$ cat src/rtl/exec_wb_stage.sv
// rtl/exec_wb_stage.sv - three-state execute/write-back stage (IDLE->EXEC->WB)
// Optional flag_z/flag_c outputs are built when EXEC_FLAGS_EN is defined.
module exec_wb_stage #(
    parameter int WIDTH = 8
) (
    input  logic             clk,
    input  logic             rst,
    input  logic             in_valid,
    output logic             in_ready,
    input  logic [2:0]       op,
    input  logic [2:0]       dst,
    input  logic [2:0]       src1,
    input  logic [2:0]       src2,
    input  logic             use_imm,
    input  logic [WIDTH-1:0] imm,
    output logic [2:0]       ra1,
    output logic [2:0]       ra2,
    input  logic [WIDTH-1:0] rd1,
    input  logic [WIDTH-1:0] rd2,
    output logic             we3,
    output logic [2:0]       wa3,
    output logic [WIDTH-1:0] wd3,
`ifdef EXEC_FLAGS_EN
    output logic             flag_z,
    output logic             flag_c,
`endif
    output logic             busy
);

    typedef enum logic [1:0] {
        IDLE = 2'd0,
        EXEC = 2'd1,
        WB   = 2'd2
    } state_t;

    localparam logic [2:0] OP_ADD   = 3'd0;
    localparam logic [2:0] OP_SUB   = 3'd1;
    localparam logic [2:0] OP_AND   = 3'd2;
    localparam logic [2:0] OP_OR    = 3'd3;
    localparam logic [2:0] OP_XOR   = 3'd4;
    localparam logic [2:0] OP_SLTU  = 3'd5;
    localparam logic [2:0] OP_PASSB = 3'd6;
    localparam logic [2:0] OP_NOP   = 3'd7;

    state_t            state_q, state_d;
    logic [2:0]        op_q, dst_q, src1_q, src2_q;
    logic              use_imm_q;
    logic [WIDTH-1:0]  imm_q;
    logic [2:0]        wa3_q;
    logic [WIDTH-1:0]  wd3_q;
    logic              accept;
    logic              load_result;

    logic [WIDTH-1:0]  opa, opb, result_d;
    logic [WIDTH:0]    sum_ext, diff_ext;

    assign accept      = (state_q == IDLE) && in_valid;
    assign load_result = (state_q == EXEC);

    always_comb begin
        state_d  = state_q;
        in_ready = 1'b0;
        we3      = 1'b0;
        case (state_q)
            IDLE: begin
                in_ready = 1'b1;
                if (in_valid) state_d = EXEC;
            end
            EXEC: state_d = WB;
            WB: begin
                we3     = (op_q != OP_NOP) && (dst_q != 3'd0);
                state_d = IDLE;
            end
            default: state_d = IDLE;
        endcase
    end

    // Operand mux and ALU; A < B unsigned is exactly the borrow of A - B.
    always_comb begin
        opa      = rd1;
        opb      = use_imm_q ? imm_q : rd2;
        sum_ext  = {1'b0, opa} + {1'b0, opb};
        diff_ext = {1'b0, opa} - {1'b0, opb};
        result_d = '0;
        case (op_q)
            OP_ADD:   result_d = sum_ext[WIDTH-1:0];
            OP_SUB:   result_d = diff_ext[WIDTH-1:0];
            OP_AND:   result_d = opa & opb;
            OP_OR:    result_d = opa | opb;
            OP_XOR:   result_d = opa ^ opb;
            OP_SLTU:  result_d = {{(WIDTH-1){1'b0}}, diff_ext[WIDTH]};
            OP_PASSB: result_d = opb;
            default:  result_d = '0;
        endcase
    end

    always_ff @(posedge clk or posedge rst) begin
        if (rst) begin
            state_q   <= IDLE;
            op_q      <= '0;
            dst_q     <= '0;
            src1_q    <= '0;
            src2_q    <= '0;
            use_imm_q <= 1'b0;
            imm_q     <= '0;
            wa3_q     <= '0;
            wd3_q     <= '0;
        end else begin
            state_q <= state_d;
            if (accept) begin
                op_q      <= op;
                dst_q     <= dst;
                src1_q    <= src1;
                src2_q    <= src2;
                use_imm_q <= use_imm;
                imm_q     <= imm;
            end
            // Write port registers only move at the end of EXEC, so they hold otherwise.
            if (load_result) begin
                wa3_q <= dst_q;
                wd3_q <= result_d;
            end
        end
    end

`ifdef EXEC_FLAGS_EN
    logic flag_z_q, flag_c_q;

    always_ff @(posedge clk or posedge rst) begin
        if (rst) begin
            flag_z_q <= 1'b0;
            flag_c_q <= 1'b0;
        end else if (load_result && (op_q != OP_NOP)) begin
            flag_z_q <= (result_d == '0);
            flag_c_q <= (op_q == OP_ADD) ? sum_ext[WIDTH] :
                        (op_q == OP_SUB) ? diff_ext[WIDTH] : 1'b0;
        end
    end

    assign flag_z = flag_z_q;
    assign flag_c = flag_c_q;
`endif

    assign ra1  = src1_q;
    assign ra2  = src2_q;
    assign wa3  = wa3_q;
    assign wd3  = wd3_q;
    assign busy = (state_q != IDLE);

endmodule

$ cat config.mk
export PLATFORM = ihp-sg13g2
export DESIGN_NAME = exec_wb_stage
export DESIGN_NICKNAME = d
export VERILOG_FILES = /design/src/rtl/exec_wb_stage.sv
export SDC_FILE = /design/constraint.sdc
export NUM_CORES = 1
export LEC_CHECK = 0
export BUFFER_PORTS_ARGS = -buffer_cell sg13g2_buf_2
export CORE_ASPECT_RATIO = 1.2
export CORE_UTILIZATION = 51
export DETAILED_ROUTE_END_ITERATION = 12
export GPL_TIMING_DRIVEN = 1
export PLACE_DENSITY = 0.79
export SYNTH_ARGS = -nofsm -noshare
export SYNTH_HDL_FRONTEND = slang
export SYNTH_SLANG_ARGS = --single-unit
$ cat constraint.sdc
create_clock -name clk -period 1.6 [get_ports clk]
set_input_delay 0.48 -clock clk [delete_from_list [all_inputs] [get_ports clk]]
set_output_delay 0.48 -clock clk [all_outputs]
set_load 0.1 [all_outputs]
==> results of run 1 <==
[cells by family (layout without fill, tap and decap cells)]
group	Yosys count	after routing	share of synthesized area (%)
compound gates	67	67	14.9
flops	34	34	36.7
simple gates	126	126	24.0
buf+inv	39	154	6.56
mux	34	34	13.6
xor+xnor	13	13	4.16
[per-layer routing]
| metal | wire length (um) | global-route usage, % | up-vias |
|---|---|---|---|
| Metal5 | 0 | 0 | - |
| Metal4 | 451 | 0.595 | 0 |
| Metal3 | 4090 | 12.2 | 78 |
| Metal2 | 5720 | 22.4 | 1153 |
| Metal1 | - | - | 1346 |
[power groups by stage]
stage               combinational [mW]  clock [mW]  sequential, mW
floorplan                        0.948           0            2.17
CTS                               1.93       0.443            1.63
detailed placement                1.93           0            1.64
finish                            1.95       0.435            1.63
global placement                  1.89           0            1.63
global route                      2.09       0.474            1.66
[sequential cells by signal, summed over array words and instances (netlist names)]
register and cells:
wd3 8, imm_q 8, ra1 3, wa3 3, ra2 3, use_imm_q 1
op_q 3, state_q 2, dst_q 3
[tightest hold or removal path: stages, from the launching register on]
cell and delay, ns:
dfrbpq_1 0.19, nand2_1 0.04, o21ai_1 0.04
[stage by stage]
stage | power [mW] | std cells | area, sq um | setup slack [ns]
floorplan | 3.12 | 313 | 4600 | -0.203
global placement | 3.52 | 411 | 5370 | -0.0382
CTS | 4.00 | 426 | 5540 | 0.0477
global route | 4.22 | 428 | 5580 | -0.00907
finish | 4.02 | 428 | 5580 | 0.0767
detailed placement | 3.57 | 411 | 5370 | -0.111
[how the worst max path moves through the flow]
stage,cells past startpoint,slack [ns],end,from
5_1_grt,9,-0.009,wd3[5],use_imm_q
3_5_place_dp,9,-0.11,wd3[6],rd2[3]
3_3_place_gp,9,-0.04,wd3[6],rd2[3]
6_report,4,0.08,we3,op_q[0]
2_1_floorplan,3,-0.20,we3,op_q[1]
4_1_cts,4,0.05,we3,op_q[0]
[cells in the mapped netlist (2+ instances only)]
cell / count / area (sq um)
mux2_1: 33 / 599
and2_1: 4 / 36.3
nor2b_1: 7 / 63.5
a21oi_2: 2 / 29.0
nand2_1: 27 / 196
nor2_1: 28 / 203
a21oi_1: 20 / 181
nand2b_1: 8 / 72.6
buf_1: 11 / 79.8
nand3b_1: 3 / 38.1
buf_2: 3 / 27.2
nor3_1: 17 / 154
o21ai_1: 26 / 236
xnor2_1: 12 / 174
buf_4: 4 / 58.1
nand4_1: 4 / 43.5
nor4_1: 11 / 120
a21o_1: 6 / 76.2
or2_1: 3 / 27.2
a221oi_1: 4 / 58.1
inv_1: 20 / 109
nand3_1: 12 / 109
dfrbpq_1: 34 / 1670
a22oi_1: 9 / 97.6
[area by class of cell]
| type | instances | area [sq um] |
|---|---|---|
| Inverter | 20 | 114 |
| Timing Repair Buffer | 119 | 1030 |
| Sequential cell | 34 | 1670 |
| Clock buffer | 9 | 131 |
| Clock inverter | 6 | 32.7 |
| Fill cell | 440 | 2820 |
| Multi-Input combinational cell | 240 | 2590 |
[repair_timing]
action	CTS	global route
setup buffers	0	2
resized for setup	0	7
endpoints found under the setup margin	0	7
endpoints found under the hold margin	0	0
==> out/results.txt, run 1 <==
status: finished, final reports clean
Leak: 207 nW
Slowest-stage cell, CP: a221oi_1
cell internal pwr: 2.37 mW
Cell Pwr Density: 720 nW/um^2
antenna diode count: 0
Max clock buf depth: 2
Final HPWL DP: 8470 um
Avg Cell Area, Syn: 14.5 sq um
initial antenna violation count: 0
global-route wire length before repair: 16400 um
min-delay src: wd3[2]
Yosys cell types: 29
number of global-route vias before repair: 2604
Tcrit/Tclk final: 95.2%
register share of total power: 40.6%
critical path cell sequence: inv_2 -> nor2_1 -> a221oi_1 -> buf_16
Startpoint Class: register
Post-Route WL: 10300 um
r2r endpoint: wd3[7]
die area: 16800 sq um
skew final: 0.00781 ns
share of layout cells above drive strength 1: 20.6%
flops & latches, synth: 34
Crit path required time: 1.12 ns
Comb pwr share: 48.6%
FF-to-FF Start: use_imm_q
Fin. Hold Viols: 0
sequential area share after synthesis: 36.7%
maximum vdd drop: 0.0141 V
total congestion overflow: 0
Tightest Hold Check Type: register to register
Max Slew Vio Count: 0
die width: 121 um
largest net degree at the start of global routing: 9
WL/cell: 24.0 um
worst skew pair latency: 0.22 ns
Initial DRC Count: 173
Tmin final: 1.52 ns
antenna viol nets, final: 0
die span in y: 138 um
Core Util, Final: 66.4%
setup TNS: 0 ns
row cnt: 26
root buffer cell: buf_4
Max transition margin: 88.7%
gr usage total: 8.55%
actual slew at the worst max-slew pin: 0.283 ns
sw frac: 40.9%
Synth warnings: 1
CTS tree: built
clock slew at reported path FFs: 0.05 ns
DRC: 0
number of CTS-inserted buffers: 9
CP Class: register to output port
most common cell after layout, fill and taps aside: buf_2
drt pass-1 iters: 4
n_taps: 0
cell depth of the worst flop-to-flop path: 8
vias per cell: 6.02
crit end category: output port
FF-to-FF setup slack: 0.09 ns
Critical Path Max Stage Delay: 0.29 ns
# hold bufs at CTS: 0
core footprint: 8400 sq um
Syn Nets: 353
top cell family by delay on the critical path: compound AO/OA/AOI/OAI gates
Setup-failing EPs final: 0
max-fanout violation count: 0
hold-critical path endpoint: wd3[2]
Syn-to-layout area delta: 22.9%
Final Wtd Congestion: 0.530
Hold Path Depth: 2
main flop type after synthesis: dfrbpq_1
Crit path buffers/inverters: 2
worst hold margin: 0.298 ns
Final nets: 464
Max Fclk: 0.656 GHz
IO Pins: 60
H-tree Lvls: 3
Max FO, Critical Path: 6
# port buffers: 59
CTS sink count: 34
P_sw: 1.64 mW
clock share of power: 10.8%
# Max-Cap Violations: 0
routed vias: 2577
Cell Area, Synth: 4540 sq um
starting density of the core: 54.0%
Post-Syn Instances: 313
Worst EP arrival: 1.04 ns
most frequent cells in the layout: 62 x buf_2, 55 x buf_1, 32 x mux2_1, 30 x dfrbpq_1, 27 x nand2_1
(Power assumes the default switching activity.)
==> run 2, diff against run 1 <==
Settings changed: CORE_UTILIZATION 51 to 45, PLACE_DENSITY 0.79 to 0.7, SLEW_MARGIN set to 20.
==> out/results.txt, run 2 (same netlist as run 1, synthesis figures left out) <==
status: finished, final reports clean
share of layout cells above drive strength 1: 21.8% (+1.2 points)
Max Fclk: 0.668 GHz (+1.7%)
IO Pins: 60 (unchanged)
Final Wtd Congestion: 0.532 (+0.36%)
total congestion overflow: 0 (unchanged)
Tcrit/Tclk final: 93.6% (-1.6 points)
antenna viol nets, final: 0 (unchanged)
FF-to-FF setup slack: 0.10 ns (about the same)
Tmin final: 1.50 ns (-0.0252 ns)
# Max-Cap Violations: 0 (unchanged)
Max Slew Vio Count: 0 (unchanged)
CTS sink count: 34 (unchanged)
Leak: 277 nW (+34%)
Initial DRC Count: 199 (+15%)
Startpoint Class: register
Max clock buf depth: 2 (unchanged)
core footprint: 9650 sq um (+15%)
Metal4 Track Usage GR: 0% (-0.59 points)
Post-Route WL: 10200 um (-0.71%)
root buffer cell: buf_4
Most Used Layer, Global Route: Metal2
Metal4 Wirelength: 498 um (+10%)
r2r endpoint: wd3[6]
Fin. Hold Viols: 0 (unchanged)
pre-CTS setup slack: -0.0805 ns (+0.0301 ns)
global-route wire length before repair: 16000 um (-2.3%)
# port buffers: 59 (unchanged)
largest net degree at the start of global routing: 9 (unchanged)
number of global-route vias before repair: 2610 (+0.23%)
Metal2 usage in global routing: 20.0% (-2.4 points)
Max transition margin: 87.8% (-0.86 points)
Metal3 Usage GRT: 11.6% (-0.58 points)
top cell family by delay on the critical path: compound AO/OA/AOI/OAI gates
CTS tree: built
# hold bufs at CTS: 0 (unchanged)
starting density of the core: 47.0% (-7.0 points)
initial antenna violation count: 0 (unchanged)
Crit path required time: 1.12 ns (about the same)
max-fanout violation count: 0 (unchanged)
min-delay src: wd3[2]
maximum vdd drop: 0.00613 V (-56%)
Setup-failing EPs final: 0 (unchanged)
die width: 127 um (+4.6%)
Syn-to-layout area delta: 24.7%
WL/cell: 23.6 um (-1.6%)
clock slew at reported path FFs: 0.04 ns (about the same)
Critical Path Max Stage Delay: 0.30 ns (about the same)
worst skew pair latency: 0.22 ns (about the same)
Final HPWL DP: 8270 um (-2.4%)
crit end category: output port
n_taps: 0 (unchanged)
cell depth of the worst flop-to-flop path: 9 (+1)
skew final: 0.00731 ns (-0.000498 ns)
wl on Metal2: 5380 um (-6.0%)
H-tree Lvls: 3 (unchanged)
vias per cell: 6.11 (+1.4%)
Max FO, Critical Path: 8 (+2)
CP Class: register to output port
worst hold margin: 0.288 ns (-0.00933 ns)
most frequent cells in the layout: 64 x buf_2, 55 x buf_1, 33 x mux2_1, 31 x dfrbpq_1, 27 x nand2_1
actual slew at the worst max-slew pin: 0.305 ns (+0.0215 ns)
DRC: 0 (unchanged)
Hold Path Depth: 2 (unchanged)
die span in y: 145 um (+4.8%)
Worst EP arrival: 1.02 ns (-0.02 ns)
drt pass-1 iters: 4 (unchanged)
gr usage total: 7.69% (-0.86 points)
FF-to-FF Start: use_imm_q
die area: 18400 sq um (+9.6%)
routed vias: 2638 (+2.4%)
Final Power: 4.03 mW (+0.38%)
Crit path buffers/inverters: 2 (unchanged)
antenna diode count: 0 (unchanged)
Final WS setup: 0.102 ns (+0.0252 ns)
row cnt: 28 (+7.7%)
Slowest-stage cell, CP: a221oi_1
number of CTS-inserted buffers: 9 (unchanged)
Final nets: 468 (+0.86%)
critical path cell sequence: inv_4 -> nor2_1 -> a221oi_1 -> buf_16
most common cell after layout, fill and taps aside: buf_2
Core Util, Final: 58.6% (-7.8 points)
Tightest Hold Check Type: register to register
DR WL Metal3: 4310 um (+5.3%)
Cell Pwr Density: 712 nW/um^2 (-1.1%)
hold-critical path endpoint: wd3[2]
run 2: changes by cell type in the layout (fill, tap and decap cells not counted), moves of 2 or more:
cell | previous run | this run
buf_4 | 9 | 12
nor4_1 | 10 | 7
nor4_2 | 1 | 4
buf_2 | 62 | 64
inv_2 | 3 | 1
inv_4 | 0 | 2
run 2: worst max-delay path by stage:
| stage | cells after the start | slack, ns | endpoint | start |
|---|---|---|---|---|
| 2_1_floorplan | 3 | -0.20 | we3 | op_q[1] |
| 3_3_place_gp | 10 | -0.06 | wd3[6] | rd2[3] |
| 3_5_place_dp | 9 | -0.08 | wd3[6] | rd2[2] |
| 4_1_cts | 4 | 0.008 | we3 | op_q[0] |
| 5_1_grt | 11 | -0.01 | wd3[2] | use_imm_q |
| 6_report | 4 | 0.10 | we3 | op_q[2] |
run 2: per-stage QoR:
stage	cell area, sq um	TNS (ns)	cells
6_report	5660	0	432
3_3_place_gp	5410	-0.115	415
4_1_cts	5580	0	430
2_1_floorplan	4600	-0.203	313
5_1_grt	5660	-0.0151	432
3_5_place_dp	5410	-0.193	415
run 2: what timing repair did:
action                                  CTS  global route
setup buffers                             0             2
resized for setup                         0            10
endpoints found under the setup margin    0             6
run 2: layout make-up:
class / count / area [sq um]
clock buffer: 9 / 131
clock inverter: 6 / 32.7
timing repair buffer: 123 / 1070
sequential: 34 / 1670
fill: 551 / 4000
inverter: 20 / 122
multi-input combinational: 240 / 2630
run 2: report_power, final:
group,internal (mW),switching [mW]
sequential,1.50,0.114
combinational,0.667,1.32
clock,0.217,0.209
run 2: worst min-delay path: stages, from the launching register on:
cell and delay (ns):
dfrbpq_1 0.18, nand2_1 0.04, o21ai_1 0.04
run 2: layer usage:
layer,vias to the layer above,share of wire (%)
Metal4,2,4.9
Metal5,-,0.059
Metal2,1199,53
Metal1,1360,-
Metal3,77,42
==> run 3, diff against run 2 <==
Settings changed: CELL_PAD_IN_SITES_DETAIL_PLACEMENT set to 1, CELL_PAD_IN_SITES_GLOBAL_PLACEMENT set to 1, CORE_UTILIZATION 45 to 39, PLACE_DENSITY 0.7 to not set, PLACE_DENSITY_LB_ADDON set to 0.1.
==> out/results.txt, run 3 (same netlist as run 1, synthesis figures left out) <==
Comb pwr share: 48.9% (-0.5 points)
status: finished, final reports clean
worst skew pair latency: 0.22 ns (about the same)
Cell Pwr Density: 720 nW/um^2 (+1.1%)
cell internal pwr: 2.37 mW (-0.60%)
CP Class: register to output port
largest net degree at the start of global routing: 9 (unchanged)
CP Launch Point: op_q[0]
Reg area: 1670 sq um (-0.22%)
Startpoint Class: register
die area: 20400 sq um (+11%)
wl on Metal2: 5750 um (+6.9%)
Final HPWL DP: 8900 um (+7.6%)
n_taps: 0 (unchanged)
crit end category: output port
post-cts sizing count: 0 (unchanged)
DRC: 0 (unchanged)
skew final: 0.0116 ns (+0.00427 ns)
buffer count from post-CTS setup fixing: 0 (unchanged)
most frequent cells in the layout: 64 x buf_2, 53 x buf_1, 33 x dfrbpq_1, 30 x mux2_1, 27 x nand2_1
Max Slew Vio Count: 0 (unchanged)
number of CTS-inserted buffers: 9 (unchanged)
Initial DRC Count: 149 (-25%)
Tightest Hold Check Type: register to register
WL/cell: 25.2 um (+6.7%)
actual slew at the worst max-slew pin: 0.377 ns (+0.0724 ns)
drt pass-1 iters: 4 (unchanged)
max-fanout violation count: 0 (unchanged)
DR WL Metal3: 4940 um (+15%)
antenna diode count: 0 (unchanged)
setup TNS: 0 ns (unchanged)
# hold bufs at CTS: 0 (unchanged)
# Max-Cap Violations: 0 (unchanged)
min-delay src: wd3[2]
global-route wire length before repair: 17300 um (+8.3%)
Fin. Hold Viols: 0 (unchanged)
most common cell after layout, fill and taps aside: buf_2
Crit path required time: 1.12 ns (about the same)
number of global-route vias before repair: 2675 (+2.5%)
FF-to-FF Start: use_imm_q
H-tree Lvls: 3 (unchanged)
Metal4 Wirelength: 117 um (-77%)
starting density of the core: 40.9% (-6.1 points)
clock share of power: 11.1% (+0.5 points)
area of the multi-input gates: 2620 sq um (-0.41%)
antenna viol nets, final: 0 (unchanged)
die width: 133 um (+5.4%)
sw frac: 41.0% (+0.23 points)
routed vias: 2478 (-6.1%)
unrepaired setup endpoints after global routing: false
Max clock buf depth: 2 (unchanged)
Worst EP arrival: 1.01 ns (about the same)
CTS sink count: 34 (unchanged)
Final nets: 465 (-0.64%)
final instance area: 5580 sq um (-1.3%)
pre-CTS setup slack: -0.133 ns (-0.0521 ns)
CTS tree: built
IO Pins: 60 (unchanged)
filler cell count: 837 (+52%)
Max FO, Critical Path: 6 (-2)
root buffer cell: buf_4
register share of total power: 40.1% (about the same)
Final WS setup: 0.113 ns (+0.0115 ns)
core footprint: 11100 sq um (+15%)
Final Power: 4.02 mW (-0.21%)
gr usage total: 7.49% (-0.19 points)
clock slew at reported path FFs: 0.05 ns (about the same)
initial antenna violation count: 0 (unchanged)
share of layout cells above drive strength 1: 21.9% (+0.15 points)
Syn-to-layout area delta: 23.1%
Leak: 327 nW (+18%)
Setup-failing EPs final: 0 (unchanged)
P_sw: 1.65 mW (+0.34%)
total congestion overflow: 0 (unchanged)
Post-Route WL: 10800 um (+6.0%)
Max transition margin: 85.0% (-2.9 points)
vias per cell: 5.78 (-5.4%)
die span in y: 153 um (+5.6%)
Max Fclk: 0.673 GHz (+0.77%)
Tcrit/Tclk final: 92.9% (-0.72 points)
row cnt: 30 (+7.1%)
Cell Area, Placed: 5360 sq um (-1.1%)
Tmin final: 1.49 ns (-0.0115 ns)
maximum vdd drop: 0.00542 V (-12%)
Final Wtd Congestion: 0.508 (-4.5%)
# port buffers: 59 (unchanged)
-- run 3: cell types whose count changed in the layout (fill, tap and decap cells not counted), moves of 2 or more --
cell	previous run	this run
buf_1	55	53
nor4_1	7	10
nor4_2	4	1
inv_2	1	3
dfrbpq_1	31	33
dfrbpq_2	3	1
inv_4	2	0
mux2_1	33	30
mux2_2	1	4
-- run 3: layer usage --
layer   vias up  track usage, %  part of all wire, %
Metal1     1352               -                    -
Metal2     1104            18.7                   53
Metal3       22            12.0                   46
Metal4        0               0                  1.1
Metal5        -               0                    0
-- run 3: worst paths after layout --
check,to,slack (ns),depth (start not counted)
max,we3,0.11,4
min,wd3[2],0.29,2
max reg2reg,wd3[6],0.11,11
min reg2reg,wd3[2],0.29,2
max in group asynchronous,imm_q[0],0.69,4
min in group asynchronous,op_q[2],0.59,2
-- run 3: power groups by stage --
stage | clock network [mW] | logic [mW] | registers [mW]
6_report | 0.445 | 1.97 | 1.61
5_1_grt | 0.503 | 2.13 | 1.64
4_1_cts | 0.462 | 1.95 | 1.61
3_5_place_dp | 0 | 1.95 | 1.63
3_3_place_gp | 0 | 1.92 | 1.62
2_1_floorplan | 0 | 0.948 | 2.17
-- run 3: final cells by class --
class | count | share of cell area (%)
multi-input cells | 240 | 46.9
flip-flops and latches | 34 | 29.9
repair buffers | 120 | 18.2
clock buffers | 9 | 2.34
inverters | 20 | 2.05
clock inverters | 6 | 0.585
-- run 3: critical path, cell delays in order, from the launching register on --
cell and delay, ns:
dfrbpq_1 0.22, inv_2 0.10, nor2_2 0.07, a221oi_1 0.22, buf_8 0.17
-- run 3: per-stage QoR --
| step | instances | hold WS (ns) | util, % |
|---|---|---|---|
| 6_report | 429 | 0.286 | 50.3 |
| 5_1_grt | 429 | 0.313 | 50.3 |
| 4_1_cts | 429 | 0.291 | 49.7 |
| 3_5_place_dp | 414 | 0.276 | 48.2 |
| 3_3_place_gp | 414 | 0.272 | 48.2 |
| 2_1_floorplan | 313 | 0.291 | - |
